## config.mk

```make
export PLATFORM = asap7
export DESIGN_NAME = vga_timing_gen
export DESIGN_NICKNAME = d
export VERILOG_FILES = /design/src/rtl/vga_pkg.sv /design/src/rtl/vga_delay_line.sv /design/src/rtl/vga_timing_gen.sv
export SDC_FILE = /design/constraint.sdc
export NUM_CORES = 1
export LEC_CHECK = 0
export ABC_AREA = 1
export ABC_CLOCK_PERIOD_IN_PS = 550
export BUFFER_PORTS_ARGS = -buffer_cell BUFx2_ASAP7_75t_R
export CAP_MARGIN = 0
export CORE_AREA = 2 2 12.3 16.5
export CORNER = TC
export CTS_BUF_LIST = BUFx4_ASAP7_75t_R BUFx8_ASAP7_75t_R BUFx16f_ASAP7_75t_R
export DETAILED_ROUTE_END_ITERATION = 8
export DIE_AREA = 0 0 14.3 18.5
export HOLD_SLACK_MARGIN = 3.0
export PLACE_DENSITY_LB_ADDON = 0.12
export SETUP_SLACK_MARGIN = 10.0
export SYNTH_ARGS = -nofsm -noshare
export SYNTH_HDL_FRONTEND = slang
export SYNTH_SLANG_ARGS = --single-unit
```

## constraint.sdc

```tcl
# times in ps, capacitances in fF
create_clock -name clk -period 550 [get_ports clk]
set_input_delay 27.5 -clock clk [delete_from_list [all_inputs] [get_ports clk]]
set_output_delay 27.5 -clock clk [all_outputs]
set_load 0.5 [all_outputs]
```

## src/rtl/vga_pkg.sv

```systemverilog
// Shared VGA timing types: raster timing record, standard presets and the
// per-pixel raster bundle carried through the output pipeline.
package vga_pkg;

    localparam int COORD_W = 12;

    typedef struct packed {
        logic [COORD_W-1:0] h_active;
        logic [COORD_W-1:0] h_fp;
        logic [COORD_W-1:0] h_sync;
        logic [COORD_W-1:0] h_bp;
        logic [COORD_W-1:0] v_active;
        logic [COORD_W-1:0] v_fp;
        logic [COORD_W-1:0] v_sync;
        logic [COORD_W-1:0] v_bp;
        logic               h_pol;
        logic               v_pol;
    } vga_timing_t;

    // 25 MHz dot rate: CLK_DIV=4 from the 100 MHz system clock.
    localparam vga_timing_t VGA_640X480_60 = '{
        h_active: 12'd640, h_fp: 12'd16, h_sync: 12'd96, h_bp: 12'd48,
        v_active: 12'd480, v_fp: 12'd10, v_sync: 12'd2,  v_bp: 12'd33,
        h_pol: 1'b0, v_pol: 1'b0
    };

    // 40 MHz dot rate: not an integer division of 100 MHz, needs its own clock.
    localparam vga_timing_t VGA_800X600_60 = '{
        h_active: 12'd800, h_fp: 12'd40, h_sync: 12'd128, h_bp: 12'd88,
        v_active: 12'd600, v_fp: 12'd1,  v_sync: 12'd4,   v_bp: 12'd23,
        h_pol: 1'b1, v_pol: 1'b1
    };

    typedef struct packed {
        logic               hsync;
        logic               vsync;
        logic               de;
        logic [COORD_W-1:0] x;
        logic [COORD_W-1:0] y;
        logic               line_start;
        logic               frame_start;
    } vga_raster_t;

    function automatic vga_raster_t raster_idle(input logic h_pol, input logic v_pol);
        vga_raster_t r;
        r       = '0;
        r.hsync = ~h_pol;
        r.vsync = ~v_pol;
        return r;
    endfunction

endpackage

```

## src/rtl/vga_delay_line.sv

```systemverilog
// Clock-enable gated shift register of raster bundles; DEPTH=0 is a wire.
module vga_delay_line
    import vga_pkg::*;
#(
    parameter int DEPTH = 2
) (
    input  logic        clk,
    input  logic        reset,
    input  logic        ce,
    input  vga_raster_t rst_val,
    input  vga_raster_t d,
    output vga_raster_t q
);

    if (DEPTH == 0) begin : g_pass
        logic unused_ctrl;
        assign unused_ctrl = ^{clk, reset, ce, rst_val};
        assign q = d;
    end else begin : g_pipe
        vga_raster_t stage_q [DEPTH];
        vga_raster_t stage_d [DEPTH];

        // NOTE: every signal written here gets a default first, so no path
        // leaves it unassigned and no latch is inferred.
        always_comb begin
            for (int i = 0; i < DEPTH; i++) begin
                stage_d[i] = stage_q[i];
            end
            if (ce) begin
                stage_d[0] = d;
                for (int i = 1; i < DEPTH; i++) begin
                    stage_d[i] = stage_q[i - 1];
                end
            end
        end

        // NOTE: the stages are reset like any other flop (they are not a RAM),
        // so downstream logic never sees stale sync levels after reset.
        always_ff @(posedge clk or posedge reset) begin
            if (reset) begin
                for (int i = 0; i < DEPTH; i++) begin
                    stage_q[i] <= rst_val;
                end
            end else begin
                stage_q <= stage_d;
            end
        end

        assign q = stage_q[DEPTH - 1];
    end

endmodule

```

## src/rtl/vga_timing_gen.sv

```systemverilog
// Parametrised VGA raster timing generator: pixel clock-enable divider,
// h/v counters, combinational decode and a pixel-enable gated output pipeline.
module vga_timing_gen
    import vga_pkg::*;
#(
    parameter int   CLK_DIV  = 4,
    parameter int   H_ACTIVE = 640,
    parameter int   H_FP     = 16,
    parameter int   H_SYNC   = 96,
    parameter int   H_BP     = 48,
    parameter int   V_ACTIVE = 480,
    parameter int   V_FP     = 10,
    parameter int   V_SYNC   = 2,
    parameter int   V_BP     = 33,
    parameter logic H_POL    = 1'b0,
    parameter logic V_POL    = 1'b0,
    parameter int   PIPE     = 2
) (
    input  logic        clk,
    input  logic        reset,
    input  logic        en,
    output logic        pix_ce,
    output logic        hsync,
    output logic        vsync,
    output logic        de,
    output logic [11:0] x,
    output logic [11:0] y,
    output logic        line_start,
    output logic        frame_start
);

    localparam int H_TOTAL = H_ACTIVE + H_FP + H_SYNC + H_BP;
    localparam int V_TOTAL = V_ACTIVE + V_FP + V_SYNC + V_BP;

    if (H_ACTIVE < 1 || H_FP < 1 || H_SYNC < 1 || H_BP < 1 ||
        V_ACTIVE < 1 || V_FP < 1 || V_SYNC < 1 || V_BP < 1) begin : g_bad_width
        $fatal(1, "vga_timing_gen: every porch, sync and active width must be >= 1");
    end
    if (H_TOTAL > 4096 || V_TOTAL > 4096) begin : g_bad_total
        $fatal(1, "vga_timing_gen: H_TOTAL and V_TOTAL must each be <= 4096");
    end
    if (CLK_DIV < 1 || CLK_DIV > 16) begin : g_bad_div
        $fatal(1, "vga_timing_gen: CLK_DIV must be in 1..16");
    end
    if (PIPE < 0 || PIPE > 8) begin : g_bad_pipe
        $fatal(1, "vga_timing_gen: PIPE must be in 0..8");
    end

    localparam logic [3:0]         DIV_LAST = 4'(CLK_DIV - 1);
    localparam logic [COORD_W-1:0] ONE      = COORD_W'(1);
    localparam logic [COORD_W-1:0] H_LAST   = COORD_W'(H_TOTAL - 1);
    localparam logic [COORD_W-1:0] V_LAST   = COORD_W'(V_TOTAL - 1);
    localparam logic [COORD_W-1:0] H_ACT    = COORD_W'(H_ACTIVE);
    localparam logic [COORD_W-1:0] V_ACT    = COORD_W'(V_ACTIVE);
    localparam logic [COORD_W-1:0] HS_BEGIN = COORD_W'(H_ACTIVE + H_FP);
    localparam logic [COORD_W-1:0] HS_END   = COORD_W'(H_ACTIVE + H_FP + H_SYNC);
    localparam logic [COORD_W-1:0] VS_BEGIN = COORD_W'(V_ACTIVE + V_FP);
    localparam logic [COORD_W-1:0] VS_END   = COORD_W'(V_ACTIVE + V_FP + V_SYNC);

    localparam vga_raster_t RASTER_IDLE = raster_idle(H_POL, V_POL);

    logic [3:0]         div_q, div_d;
    logic               pix_ce_q, pix_ce_d;
    logic               advance;
    logic [COORD_W-1:0] hcnt_q, hcnt_d;
    logic [COORD_W-1:0] vcnt_q, vcnt_d;
    vga_raster_t        raster_s0;
    vga_raster_t        raster_q, raster_d;
    vga_raster_t        raster_out;

    // Divider: with CLK_DIV=1 div stays 0 and pix_ce is high every clk.
    always_comb begin
        div_d    = div_q;
        pix_ce_d = 1'b0;
        if (en) begin
            pix_ce_d = (div_q == DIV_LAST);
            div_d    = (div_q == DIV_LAST) ? 4'd0 : div_q + 4'd1;
        end
    end

    // A pixel slot is consumed only while running, so a slot pending when en
    // falls is dropped and the divider phase alone sets the resume point.
    assign advance = pix_ce_q & en;
    assign pix_ce  = advance;

    always_comb begin
        hcnt_d = hcnt_q;
        vcnt_d = vcnt_q;
        if (advance) begin
            if (hcnt_q == H_LAST) begin
                hcnt_d = '0;
                vcnt_d = (vcnt_q == V_LAST) ? '0 : vcnt_q + ONE;
            end else begin
                hcnt_d = hcnt_q + ONE;
            end
        end
    end

    always_comb begin
        raster_s0             = '0;
        raster_s0.de          = (hcnt_q < H_ACT) && (vcnt_q < V_ACT);
        raster_s0.hsync       = ((hcnt_q >= HS_BEGIN) && (hcnt_q < HS_END)) ? H_POL : ~H_POL;
        raster_s0.vsync       = ((vcnt_q >= VS_BEGIN) && (vcnt_q < VS_END)) ? V_POL : ~V_POL;
        raster_s0.x           = raster_s0.de ? hcnt_q : '0;
        raster_s0.y           = raster_s0.de ? vcnt_q : '0;
        raster_s0.line_start  = (hcnt_q == '0);
        raster_s0.frame_start = (hcnt_q == '0) && (vcnt_q == '0);
    end

    always_comb begin
        raster_d = raster_q;
        if (advance) begin
            raster_d = raster_s0;
        end
    end

    // NOTE: state registers use non-blocking assignments so every flop samples
    // the pre-edge value of its neighbours regardless of statement order.
    always_ff @(posedge clk or posedge reset) begin
        if (reset) begin
            div_q    <= 4'd0;
            pix_ce_q <= 1'b0;
            hcnt_q   <= '0;
            vcnt_q   <= '0;
            raster_q <= RASTER_IDLE;
        end else begin
            div_q    <= div_d;
            pix_ce_q <= pix_ce_d;
            hcnt_q   <= hcnt_d;
            vcnt_q   <= vcnt_d;
            raster_q <= raster_d;
        end
    end

    vga_delay_line #(
        .DEPTH (PIPE)
    ) u_delay (
        .clk     (clk),
        .reset   (reset),
        .ce      (advance),
        .rst_val (RASTER_IDLE),
        .d       (raster_q),
        .q       (raster_out)
    );

    assign hsync       = raster_out.hsync;
    assign vsync       = raster_out.vsync;
    assign de          = raster_out.de;
    assign x           = raster_out.x;
    assign y           = raster_out.y;
    assign line_start  = raster_out.line_start;
    assign frame_start = raster_out.frame_start;

endmodule

```

* Word-level counts from Yosys, hierarchy flattened *
Index checks and enable logic that the tools add are counted.

word-level totals
  word-level logic and storage cells = 53
  flip-flop bits (word level) = 116
  output and inout port bits = 30
  input port bits = 3

cells by class
  add/sub/neg operators = 3
  reductions and logical operators = 7
  muxes and demuxes = 8
  eq/ne operators = 3
  $lt $le $gt $ge = 6
  bitwise gates (word level) = 1

operator list
  cell                   number
  $mux 12                4
  $add 12x1->12 const B  2
  $eq 12x10->1 const B   2
  $logic_not 12->1       2
  $lt 12x10->1 const B   2
  $lt 12x9->1 const B    2
  $ge 12x10->1 const B   1
  $ge 12x9->1 const B    1
  $add 4x1->4 const B    1
  $eq 4x2->1 const B     1
  $logic_and 1x1->1      4
  $mux 4                 1
  $mux 1                 3
  $reduce_and 2->1       1
  $and 1x1->1            1

* Logic depth before layout (Yosys ltp) *
Gate-level depths: netlist of the first run.

  word-level depth = 3
  depth in mapped cells = 10
  mapped depth without buffers = 8

* Least setup slack after synthesis of the first run *
No wires, ideal clock.

  kind = register to register
  from = register vcnt_q[0]
  to = register vcnt_q[11]
  setup slack = 287.9 ps
  required time = 531.1 ps
  arrival = 243.2 ps
  library setup time = 18.9 ps
  cell stages (with the launch flop) = 7
  cell sequence = DFFASRHQNx1 > NOR2x1 > NAND2x1 > NOR2x1 > NAND2x1 > NOR3x1 > XOR2x2

between the ends
  cells in the longest elaborated chain, start to end = 2

RTL lines
  element                                               RTL line               RTL
  from (decl)                                           vga_timing_gen.sv:66   logic [COORD_W-1:0] vcnt_q, vcnt_d;
  from (signal assigned)                                vga_timing_gen.sv:130  vcnt_q <= vcnt_d;
  $add 12x1->12 / $eq 12x10->1 (equally long branches)  vga_timing_gen.sv:92   vcnt_d = (vcnt_q == V_LAST) ? '0 : vcnt_q + ONE;
  $mux 12 (*)                                           vga_timing_gen.sv:92

Every way passes the cells marked *; elsewhere a longest branch is shown, timed or not.
A chain may end at the register's enable or synchronous reset.

* Worst setup path in the final report of the first run *
  from = register pix_ce_q
  to = output pix_ce

between the ends
  cells in the longest elaborated chain, start to end = 1

RTL lines
  element                 RTL line               RTL
  from (decl)             vga_timing_gen.sv:63   logic pix_ce_q, pix_ce_d;
  from (signal assigned)  vga_timing_gen.sv:128  pix_ce_q <= pix_ce_d;
  $and 1x1->1             vga_timing_gen.sv:83   assign advance = pix_ce_q & en;
  to (decl)               vga_timing_gen.sv:22   output logic pix_ce,

No other way between the ends.

==> results.sh, run 1 <==
export IMPL_status="complete, no violations"
export IMPL_clkPwrFrac_pct=14.1
export IMPL_avgViaCountPerCell=5.79
export IMPL_power_switching_mw=0.252
export IMPL_post_route_drc_count=0
export IMPL_ys_warn_count=1
export IMPL_grt_pass1_wl_um=1830
export IMPL_r2r_end="raster_q[26]"
export IMPL_finalSetupViolCount=0
export IMPL_ant_nets=0
export IMPL_portBuffers=27
export IMPL_syn_inst=484
export IMPL_dr_wl_m4_um=57
export IMPL_rsz0062_at_grt="false"
export IMPL_path_max_fanout=44
export IMPL_clock_sinks=101
export IMPL_num_vias=3998
export IMPL_synth_compound_gate_area_share_pct=16.2
export IMPL_power_mw=0.756
export IMPL_synthAdderAreaFrac_pct=0
export IMPL_route_m3_wl_um=578
export IMPL_postCtsHoldBufs=1
export IMPL_final_cell_mix="DFFASRHQNx1 (101), TIEHIx1 (101), AO21x1 (69), NOR2x1 (65), INVx1 (63)"
export IMPL_r2r_cells=6
export IMPL_die_height_um=18.5
export IMPL_startpoint_type="register"
export IMPL_gr_total_overflow=0
export IMPL_syn_area_per_cell_sq_um=0.148
export IMPL_gp_congestion=0.528
export IMPL_slew_headroom_pct=32.3
export IMPL_dpl_hpwl_um=785
export IMPL_diodes=0
export IMPL_syn_to_final_growth_pct=10.5
export IMPL_die_x_um=14.3
export IMPL_arrival_ps=295
export IMPL_synth_comb_area_leader="simple AND/OR/NAND/NOR gates"
export IMPL_clock_latency_ps=66
export IMPL_endpoint="pix_ce"
export IMPL_rows=53
export IMPL_fin_nets=584
export IMPL_yosys_area_top_type="DFFASRHQNx1"
export IMPL_tns_ps=0
export IMPL_skew_ps=5.15
export IMPL_pin_count=33
export IMPL_post_route_util_pct=54.2
export IMPL_drt_initial_drc_count=106
export IMPL_synthSimpleGateAreaFrac_pct=17.7
export IMPL_cp_data_required_time_ps=523
export IMPL_setup_worst_path_start="pix_ce_q"
export IMPL_yosys_cell_types_count=30
export IMPL_synth_xor_area_share_pct=2.69
export IMPL_fin_crit_ps=322
export IMPL_synthTopCellsByArea="DFFASRHQNx1 (53%), AO21x1 (8.4%), NOR2x1 (7.9%)"
export IMPL_avgRoutedWirePerCell_um=1.58
export IMPL_dr_pass1_iters=2
export IMPL_hold_viol=0
export IMPL_n_fill_cell=747
export IMPL_clockBufferDepth=2
export IMPL_synth_cell_area_sq_um=71.7
export IMPL_gr_usage_all_layers_pct=5.16
export IMPL_cts_tree="built"
export IMPL_grt_max_degree=52
export IMPL_wl_m2_um=435
export IMPL_pwr_share_seq_pct=54.1
export IMPL_synth_top_cell_area_share_pct=53.4
export IMPL_path_clk_slew_ps=30
export IMPL_intPower_mw=0.504
export IMPL_grt_pass1_vias=3739
export IMPL_tightest_slew_ps=217
export IMPL_placed_area_sq_um=77.5
export IMPL_path_class="reg -> out"
export IMPL_r2r_start="vcnt_q[7]"
export IMPL_endpoint_kind="output port"
export IMPL_die_area_sq_um=265
export IMPL_peakVddDrop_uv=3010
export IMPL_holdWs_ps=1.34
export IMPL_cts_setup_buffers=0
export IMPL_drv_cap=0
export IMPL_max_freq_ghz=3.10
export IMPL_finalInstanceArea_sq_um=79.2
export IMPL_p_leak_nw=46.3
export IMPL_numCtsBuffers=9
export IMPL_period_share_pct=58.6
export IMPL_switching_share_pct=33.3
export IMPL_h_tree_depth=3
export IMPL_power_frac_comb_pct=31.8
export IMPL_maxSlewViolCount=0
export IMPL_coreArea_sq_um=146
export IMPL_power_density_nw_per_um2=9550
export IMPL_hold_path_class="in -> async"
export IMPL_root_buffer="BUFx4"
export IMPL_ys_ff_latch=101
export IMPL_start_util_pct=49.1
export IMPL_cts_resized=0
export IMPL_r2r_setup_slack_ps=242
export IMPL_drt_wl_total_um=1090
export IMPL_drive_gt1_share_pct=14.0
export IMPL_ys_seq_area_share_pct=53.4
==> registers in the layout, summed over array words and instances (netlist names) <==
signal and cells:
pix_ce_q 1, hcnt_q 12, u_delay.g_pipe.stage_q 24, u_delay.q 24
raster_q 24, vcnt_q 12, div_q 4
==> critical path: stages (launching register included) <==
cell and delay [ps]:
DFFASRHQNx1 78, NOR2x2 28, BUFx3 72, BUFx2 40
==> cells by family (layout without fill, tap and decap cells) <==
logic type | after synthesis | count (layout)
xor+xnor | 12 | 12
buf+inv | 116 | 113
compound gates | 117 | 117
other cells | 2 | 106
flops | 101 | 101
simple gates | 136 | 136
==> power groups by stage <==
stage / Clock [mW] / Sequential (mW) / Combinational (mW)
after floorplan: 0 / 0.404 / 0.232
after global placement: 0 / 0.416 / 0.241
after detailed placement: 0 / 0.418 / 0.243
after CTS: 0.109 / 0.410 / 0.244
after global routing: 0.117 / 0.416 / 0.257
final: 0.106 / 0.409 / 0.241
==> final cells by class <==
class,count,area (sq um),area share (%)
tap,106,3.09,3.90
inverter,67,3.02,3.81
tie,106,4.64,5.85
multi-input combinational,265,26.3,33.2
sequential,101,38.3,48.3
clock inverter,6,0.671,0.847
clock buffer,9,0.919,1.16
timing repair buffer,31,2.30,2.91
==> cell usage after synthesis <==
cell,number
BUFx3,10
TIELOx1,1
OA21x2,4
NOR3x1,2
XNOR2x2,4
OAI21x1,33
INVx1,65
NOR2x1,65
NAND2x1,26
AO21x1,69
AND3x1,11
AND4x1,3
OR3x1,7
BUFx6f,2
TIEHIx1,1
AND2x2,9
INVx3,1
AND5x1,1
BUFx2,36
NAND2x2,2
XOR2x2,8
INVx2,1
OR2x2,1
AOI22x1,2
DFFASRHQNx1,101
AOI21x1,9
NAND3x1,3
OR4x1,2
NOR2x2,4
BUFx12f,1
==> layer usage <==
layer	vias up	track usage [%]	part of all wire, %
M1	1579	-	-
M3	157	10.8	53
M7	-	0	0
M6	0	0	0
M5	0	1.40	1.8
M4	27	1.33	5.2
M2	2235	11.5	40
==> how the worst min path moves through the flow <==
stage                       from                         end  slack (ps)  depth (start not counted)
global route               reset                raster_q[20]           5                          3
global placement    raster_q[27]  u_delay.g_pipe.stage_q[56]          60                          1
floorplan           raster_q[27]  u_delay.g_pipe.stage_q[56]          58                          1
finish                     reset                raster_q[20]           1                          3
detailed placement  raster_q[27]  u_delay.g_pipe.stage_q[56]          61                          1
CTS                        reset                raster_q[20]           5                          3
==> through the flow <==
step / setup WS [ps] / cells
after floorplan: 129 / 588
after global placement: 232 / 675
after detailed placement: 226 / 675
after CTS: 224 / 691
after global routing: 212 / 691
final: 228 / 691
Power figures use the tool's default switching activity.
==> run 2, diff against run 1 <==
- ABC_CLOCK_PERIOD_IN_PS: 550 -> 280
- clock period: 550 -> 280 ps (I/O delays scaled with it)
==> results.sh, run 2 (synthesized netlist as in run 1, its figures left out) <==
export IMPL_status="complete, no violations"
export IMPL_diodes=0
export IMPL_finalSetupViolCount=0
export IMPL_path_max_fanout=42
export IMPL_drt_initial_drc_count=80
export IMPL_fin_crit_ps=266
export IMPL_skew_ps=5.27
export IMPL_ant_nets=0
export IMPL_coreArea_sq_um=146
export IMPL_clock_latency_ps=66
export IMPL_tns_ps=0
export IMPL_post_route_util_pct=56.3
export IMPL_dpl_hpwl_um=806
export IMPL_placed_cells=698
export IMPL_hold_viol=0
export IMPL_rows=53
export IMPL_drv_cap=0
export IMPL_root_buffer="BUFx4"
export IMPL_setup_ws_ps=13.6
export IMPL_max_freq_ghz=3.75
export IMPL_crit_slowest_cell="DFFASRHQNx1"
export IMPL_clock_sinks=101
export IMPL_endpoint_kind="output port"
export IMPL_cpPeakStageDelay_ps=75
export IMPL_critPathBufInv=2
export IMPL_peakVddDrop_uv=7190
export IMPL_startpoint_type="register"
export IMPL_power_mw=1.52
export IMPL_final_cell_mix="DFFASRHQNx1 (101), TIEHIx1 (101), AO21x1 (69), NOR2x1 (65), INVx1 (63)"
export IMPL_rsz0062_at_grt="true"
export IMPL_num_vias=4138
export IMPL_die_height_um=18.5
export IMPL_die_area_sq_um=265
export IMPL_cp_top_family="flip-flops"
export IMPL_post_place_ws_ps=22.9
export IMPL_gr_total_overflow=0
export IMPL_period_share_pct=95.1
export IMPL_avgRoutedWirePerCell_um=1.53
export IMPL_gp_congestion=0.533
export IMPL_start_util_pct=49.1
export IMPL_syn_to_final_growth_pct=14.8
export IMPL_cts_tree="built"
export IMPL_cp_data_required_time_ps=266
export IMPL_path_clk_slew_ps=31
export IMPL_slew_headroom_pct=57.5
export IMPL_power_density_nw_per_um2=18500
export IMPL_gr_usage_all_layers_pct=5.21
export IMPL_drt_wl_total_um=1100
export IMPL_tightest_slew_ps=136
export IMPL_grt_pass1_wl_um=1870
export IMPL_hold_path_class="in -> async"
export IMPL_maxSlewViolCount=0
export IMPL_path_class="reg -> out"
export IMPL_die_x_um=14.3
export IMPL_finalInstanceArea_sq_um=82.3
export IMPL_portBuffers=27
export IMPL_stdcell_count=720
export IMPL_arrival_ps=252
export IMPL_fin_nets=612
export IMPL_grt_max_degree=68
export IMPL_holdWs_ps=13.0
export IMPL_dr_pass1_iters=3
export IMPL_avgViaCountPerCell=5.75
export IMPL_clockBufferDepth=2
export IMPL_grt_pass1_vias=3904
export IMPL_pin_count=33
export IMPL_post_route_drc_count=0
export IMPL_numCtsBuffers=9
export IMPL_p_leak_nw=52.4
export IMPL_drive_gt1_share_pct=18.1
export IMPL_cp_cell_sequence="NOR2x2 -> BUFx12f -> BUFx2"
export IMPL_h_tree_depth=3
export IMPL_placed_area_sq_um=79.8
==> run 2: changes by cell type in the layout (fill, tap and decap cells not counted), sizes merged <==
cell  change
BUF      +29
==> run 2: per-layer routing <==
layer / part of all wire, % / wire length, um / global-route usage [%]
M2: 40 / 444 / 11.8
M5: 1.9 / 21 / 1.31
M6: 0 / 0 / 0
M4: 5.5 / 61 / 1.19
M7: 0 / 0 / 0
M3: 52 / 574 / 11.0
==> run 2: repair_timing <==
action	in CTS	in global routing
cloned	0	0
endpoints found under the hold margin	35	0
resized for setup	5	1
setup endpoints to repair	1	2
hold buffers	5	0
pin swaps	0	2
setup buffers	0	1
==> run 2: worst paths after layout <==
path | from | to | slack (ps) | depth (start not counted)
max in group asynchronous | reset | raster_q[15] | 158 | 6
worst min register to register | raster_q[1] | u_delay.g_pipe.stage_q[30] | 54 | 1
worst min-delay path | reset | hcnt_q[5] | 13 | 5
min in group clk | en | hcnt_q[1] | 23 | 6
worst max register to register | pix_ce_q | hcnt_q[5] | 17 | 6
worst max-delay path | pix_ce_q | pix_ce | 14 | 3
==> run 2: cell type report <==
class	count	area, sq um
tap	106	3.09
timing repair buffer	59	5.16
clock buffer	10	1.02
sequential	101	38.3
clock inverter	6	0.773
fill	805	63.8
inverter	67	3.02
tie	106	4.64
multi-input combinational	265	26.3
==> run 2: where the power goes <==
group | switching, mW | leakage [nW] | internal [mW]
registers | 0.113 | 18.2 | 0.673
logic | 0.246 | 32.3 | 0.269
clock network | 0.148 | 1.87 | 0.0769
total | 0.507 | 52.4 | 1.02
==> run 2: worst min-delay path, stage by stage <==
cell   delay, ps
BUFx2         15
BUFx2         17
BUFx2         17
BUFx2         19
INVx3         29
==> run 3, diff against run 2 <==
- BUFFER_PORTS_ARGS: -buffer_cell BUFx2_ASAP7_75t_R -> -buffer_cell BUFx4_ASAP7_75t_R
- REMOVE_ABC_BUFFERS: default -> 1
==> results.sh, run 3 (synthesized netlist as in run 1, its figures left out) <==
export IMPL_dr_pass1_iters=2
export IMPL_skew_ps=5.20
export IMPL_busiest_layer="M2"
export IMPL_grtUsagem3_pct=11.1
export IMPL_avgViaCountPerCell=5.78
export IMPL_holdWs_ps=5.20
export IMPL_arrival_ps=312
export IMPL_grt_use_m4_pct=1.14
export IMPL_placed_cells=703
export IMPL_gr_usage_all_layers_pct=5.43
export IMPL_root_buffer="BUFx4"
export IMPL_period_share_pct=93.5
export IMPL_power_switching_mw=0.508
export IMPL_post_route_util_pct=57.0
export IMPL_tightest_slew_ps=107
export IMPL_drt_wl_total_um=1150
export IMPL_rsz0062_at_grt="true"
export IMPL_tns_ps=0
export IMPL_finalSetupViolCount=0
export IMPL_fin_crit_ps=262
export IMPL_ant_nets=0
export IMPL_drv_cap=0
export IMPL_post_place_ws_ps=28.8
export IMPL_rows=53
export IMPL_die_x_um=14.3
export IMPL_final_cell_mix="DFFASRHQNx1 (101), TIEHIx1 (101), AO21x1 (69), NOR2x1 (65), INVx1 (63)"
export IMPL_pwr_share_seq_pct=50.4
export IMPL_avgRoutedWirePerCell_um=1.59
export IMPL_drt_initial_drc_count=127
export IMPL_dpl_hpwl_um=844
export IMPL_clock_latency_ps=67
export IMPL_startpoint_type="register"
export IMPL_portBuffers=27
export IMPL_power_frac_comb_pct=35.6
export IMPL_hold_viol=0
export IMPL_h_tree_depth=3
export IMPL_gr_total_overflow=0
export IMPL_stdcell_count=721
export IMPL_syn_to_final_growth_pct=16.2
export IMPL_start_util_pct=49.1
export IMPL_p_leak_nw=53.9
export IMPL_path_class="reg -> reg"
export IMPL_max_freq_ghz=3.82
export IMPL_clockBufferDepth=2
export IMPL_power_mw=1.56
export IMPL_drive_gt1_share_pct=18.2
export IMPL_diodes=0
export IMPL_die_height_um=18.5
export IMPL_grt_pass1_vias=3866
export IMPL_cts_tree="built"
export IMPL_hold_path_class="in -> async"
export IMPL_clkPwrFrac_pct=14.0
export IMPL_clock_sinks=101
export IMPL_setup_ws_ps=18.2
export IMPL_numCtsBuffers=9
export IMPL_fin_nets=613
export IMPL_post_route_drc_count=0
export IMPL_grt_m2_usage_pct=12.7
export IMPL_intPower_mw=1.05
export IMPL_endpoint_kind="register"
export IMPL_slew_headroom_pct=66.4
export IMPL_placed_area_sq_um=81.1
export IMPL_pin_count=33
export IMPL_maxSlewViolCount=0
export IMPL_coreArea_sq_um=146
export IMPL_switching_share_pct=32.6
export IMPL_grt_max_degree=43
export IMPL_path_clk_slew_ps=29
export IMPL_gp_congestion=0.534
export IMPL_finalInstanceArea_sq_um=83.3
export IMPL_die_area_sq_um=265
export IMPL_grt_pass1_wl_um=1910
export IMPL_path_max_fanout=7
export IMPL_num_vias=4167
export IMPL_cp_data_required_time_ps=330
export IMPL_peakVddDrop_uv=5640
export IMPL_power_density_nw_per_um2=18700
export IMPL_status="complete, no violations"
## run 3: changes by cell type in the layout (fill, tap and decap cells not counted), sizes merged
cell | before | now
CKINVDC | 1 | 2
## run 3: area by class of cell
class / count / area (sq um)
Multi-Input combinational cell: 265 / 26.3
Inverter: 67 / 3.02
Tap cell: 106 / 3.09
Clock buffer: 9 / 0.919
Clock inverter: 7 / 0.991
Timing Repair Buffer: 60 / 6.08
Tie cell: 106 / 4.64
Sequential cell: 101 / 38.3
Fill cell: 811 / 62.8
## run 3: per-layer routing
layer,up-vias,wire length (um)
M1,1638,-
M2,2361,481
M3,137,594
M4,31,49
M5,0,21
M6,0,0
M7,-,0
## run 3: power by group through the flow
| stage | Sequential (mW) | Clock (mW) | Combinational (mW) |
|---|---|---|---|
| after global routing | 0.795 | 0.236 | 0.590 |
| after global placement | 0.798 | 0 | 0.553 |
| after detailed placement | 0.802 | 0 | 0.557 |
| after floorplan | 0.806 | 0 | 0.385 |
| after CTS | 0.787 | 0.223 | 0.562 |
| final | 0.785 | 0.218 | 0.553 |
## run 3: path summary, 6_finish.rpt
kind / start / slack (ps) / end / depth (start not counted)
setup / recovery: pix_ce_q / 18 / vcnt_q[11] / 6
hold / removal: reset / 5 / u_delay.g_pipe.stage_q[33] / 4
setup reg to reg: pix_ce_q / 18 / vcnt_q[11] / 6
hold reg to reg: raster_q[27] / 55 / u_delay.g_pipe.stage_q[56] / 1
max in group asynchronous: reset / 180 / u_delay.q[27] / 5
min in group clk: en / 10 / hcnt_q[1] / 5
## run 3: worst max-delay path, stage by stage (launching register included)
cell and delay (ps):
DFFASRHQNx1 70, NOR2x2 29, NAND2x2 25, NOR2x2 23, NAND2x2 32, NOR3x1 27, XOR2x2 38
## run 3: what timing repair did
| action | 4_1_cts | 5_1_grt |
|---|---|---|
| resized for setup | 5 | 1 |
| endpoints found under the setup margin | 1 | 1 |
| hold buffers | 2 | 0 |
| cloned | 0 | 0 |
| setup buffers | 0 | 0 |
| hold endpoints to repair | 25 | 0 |
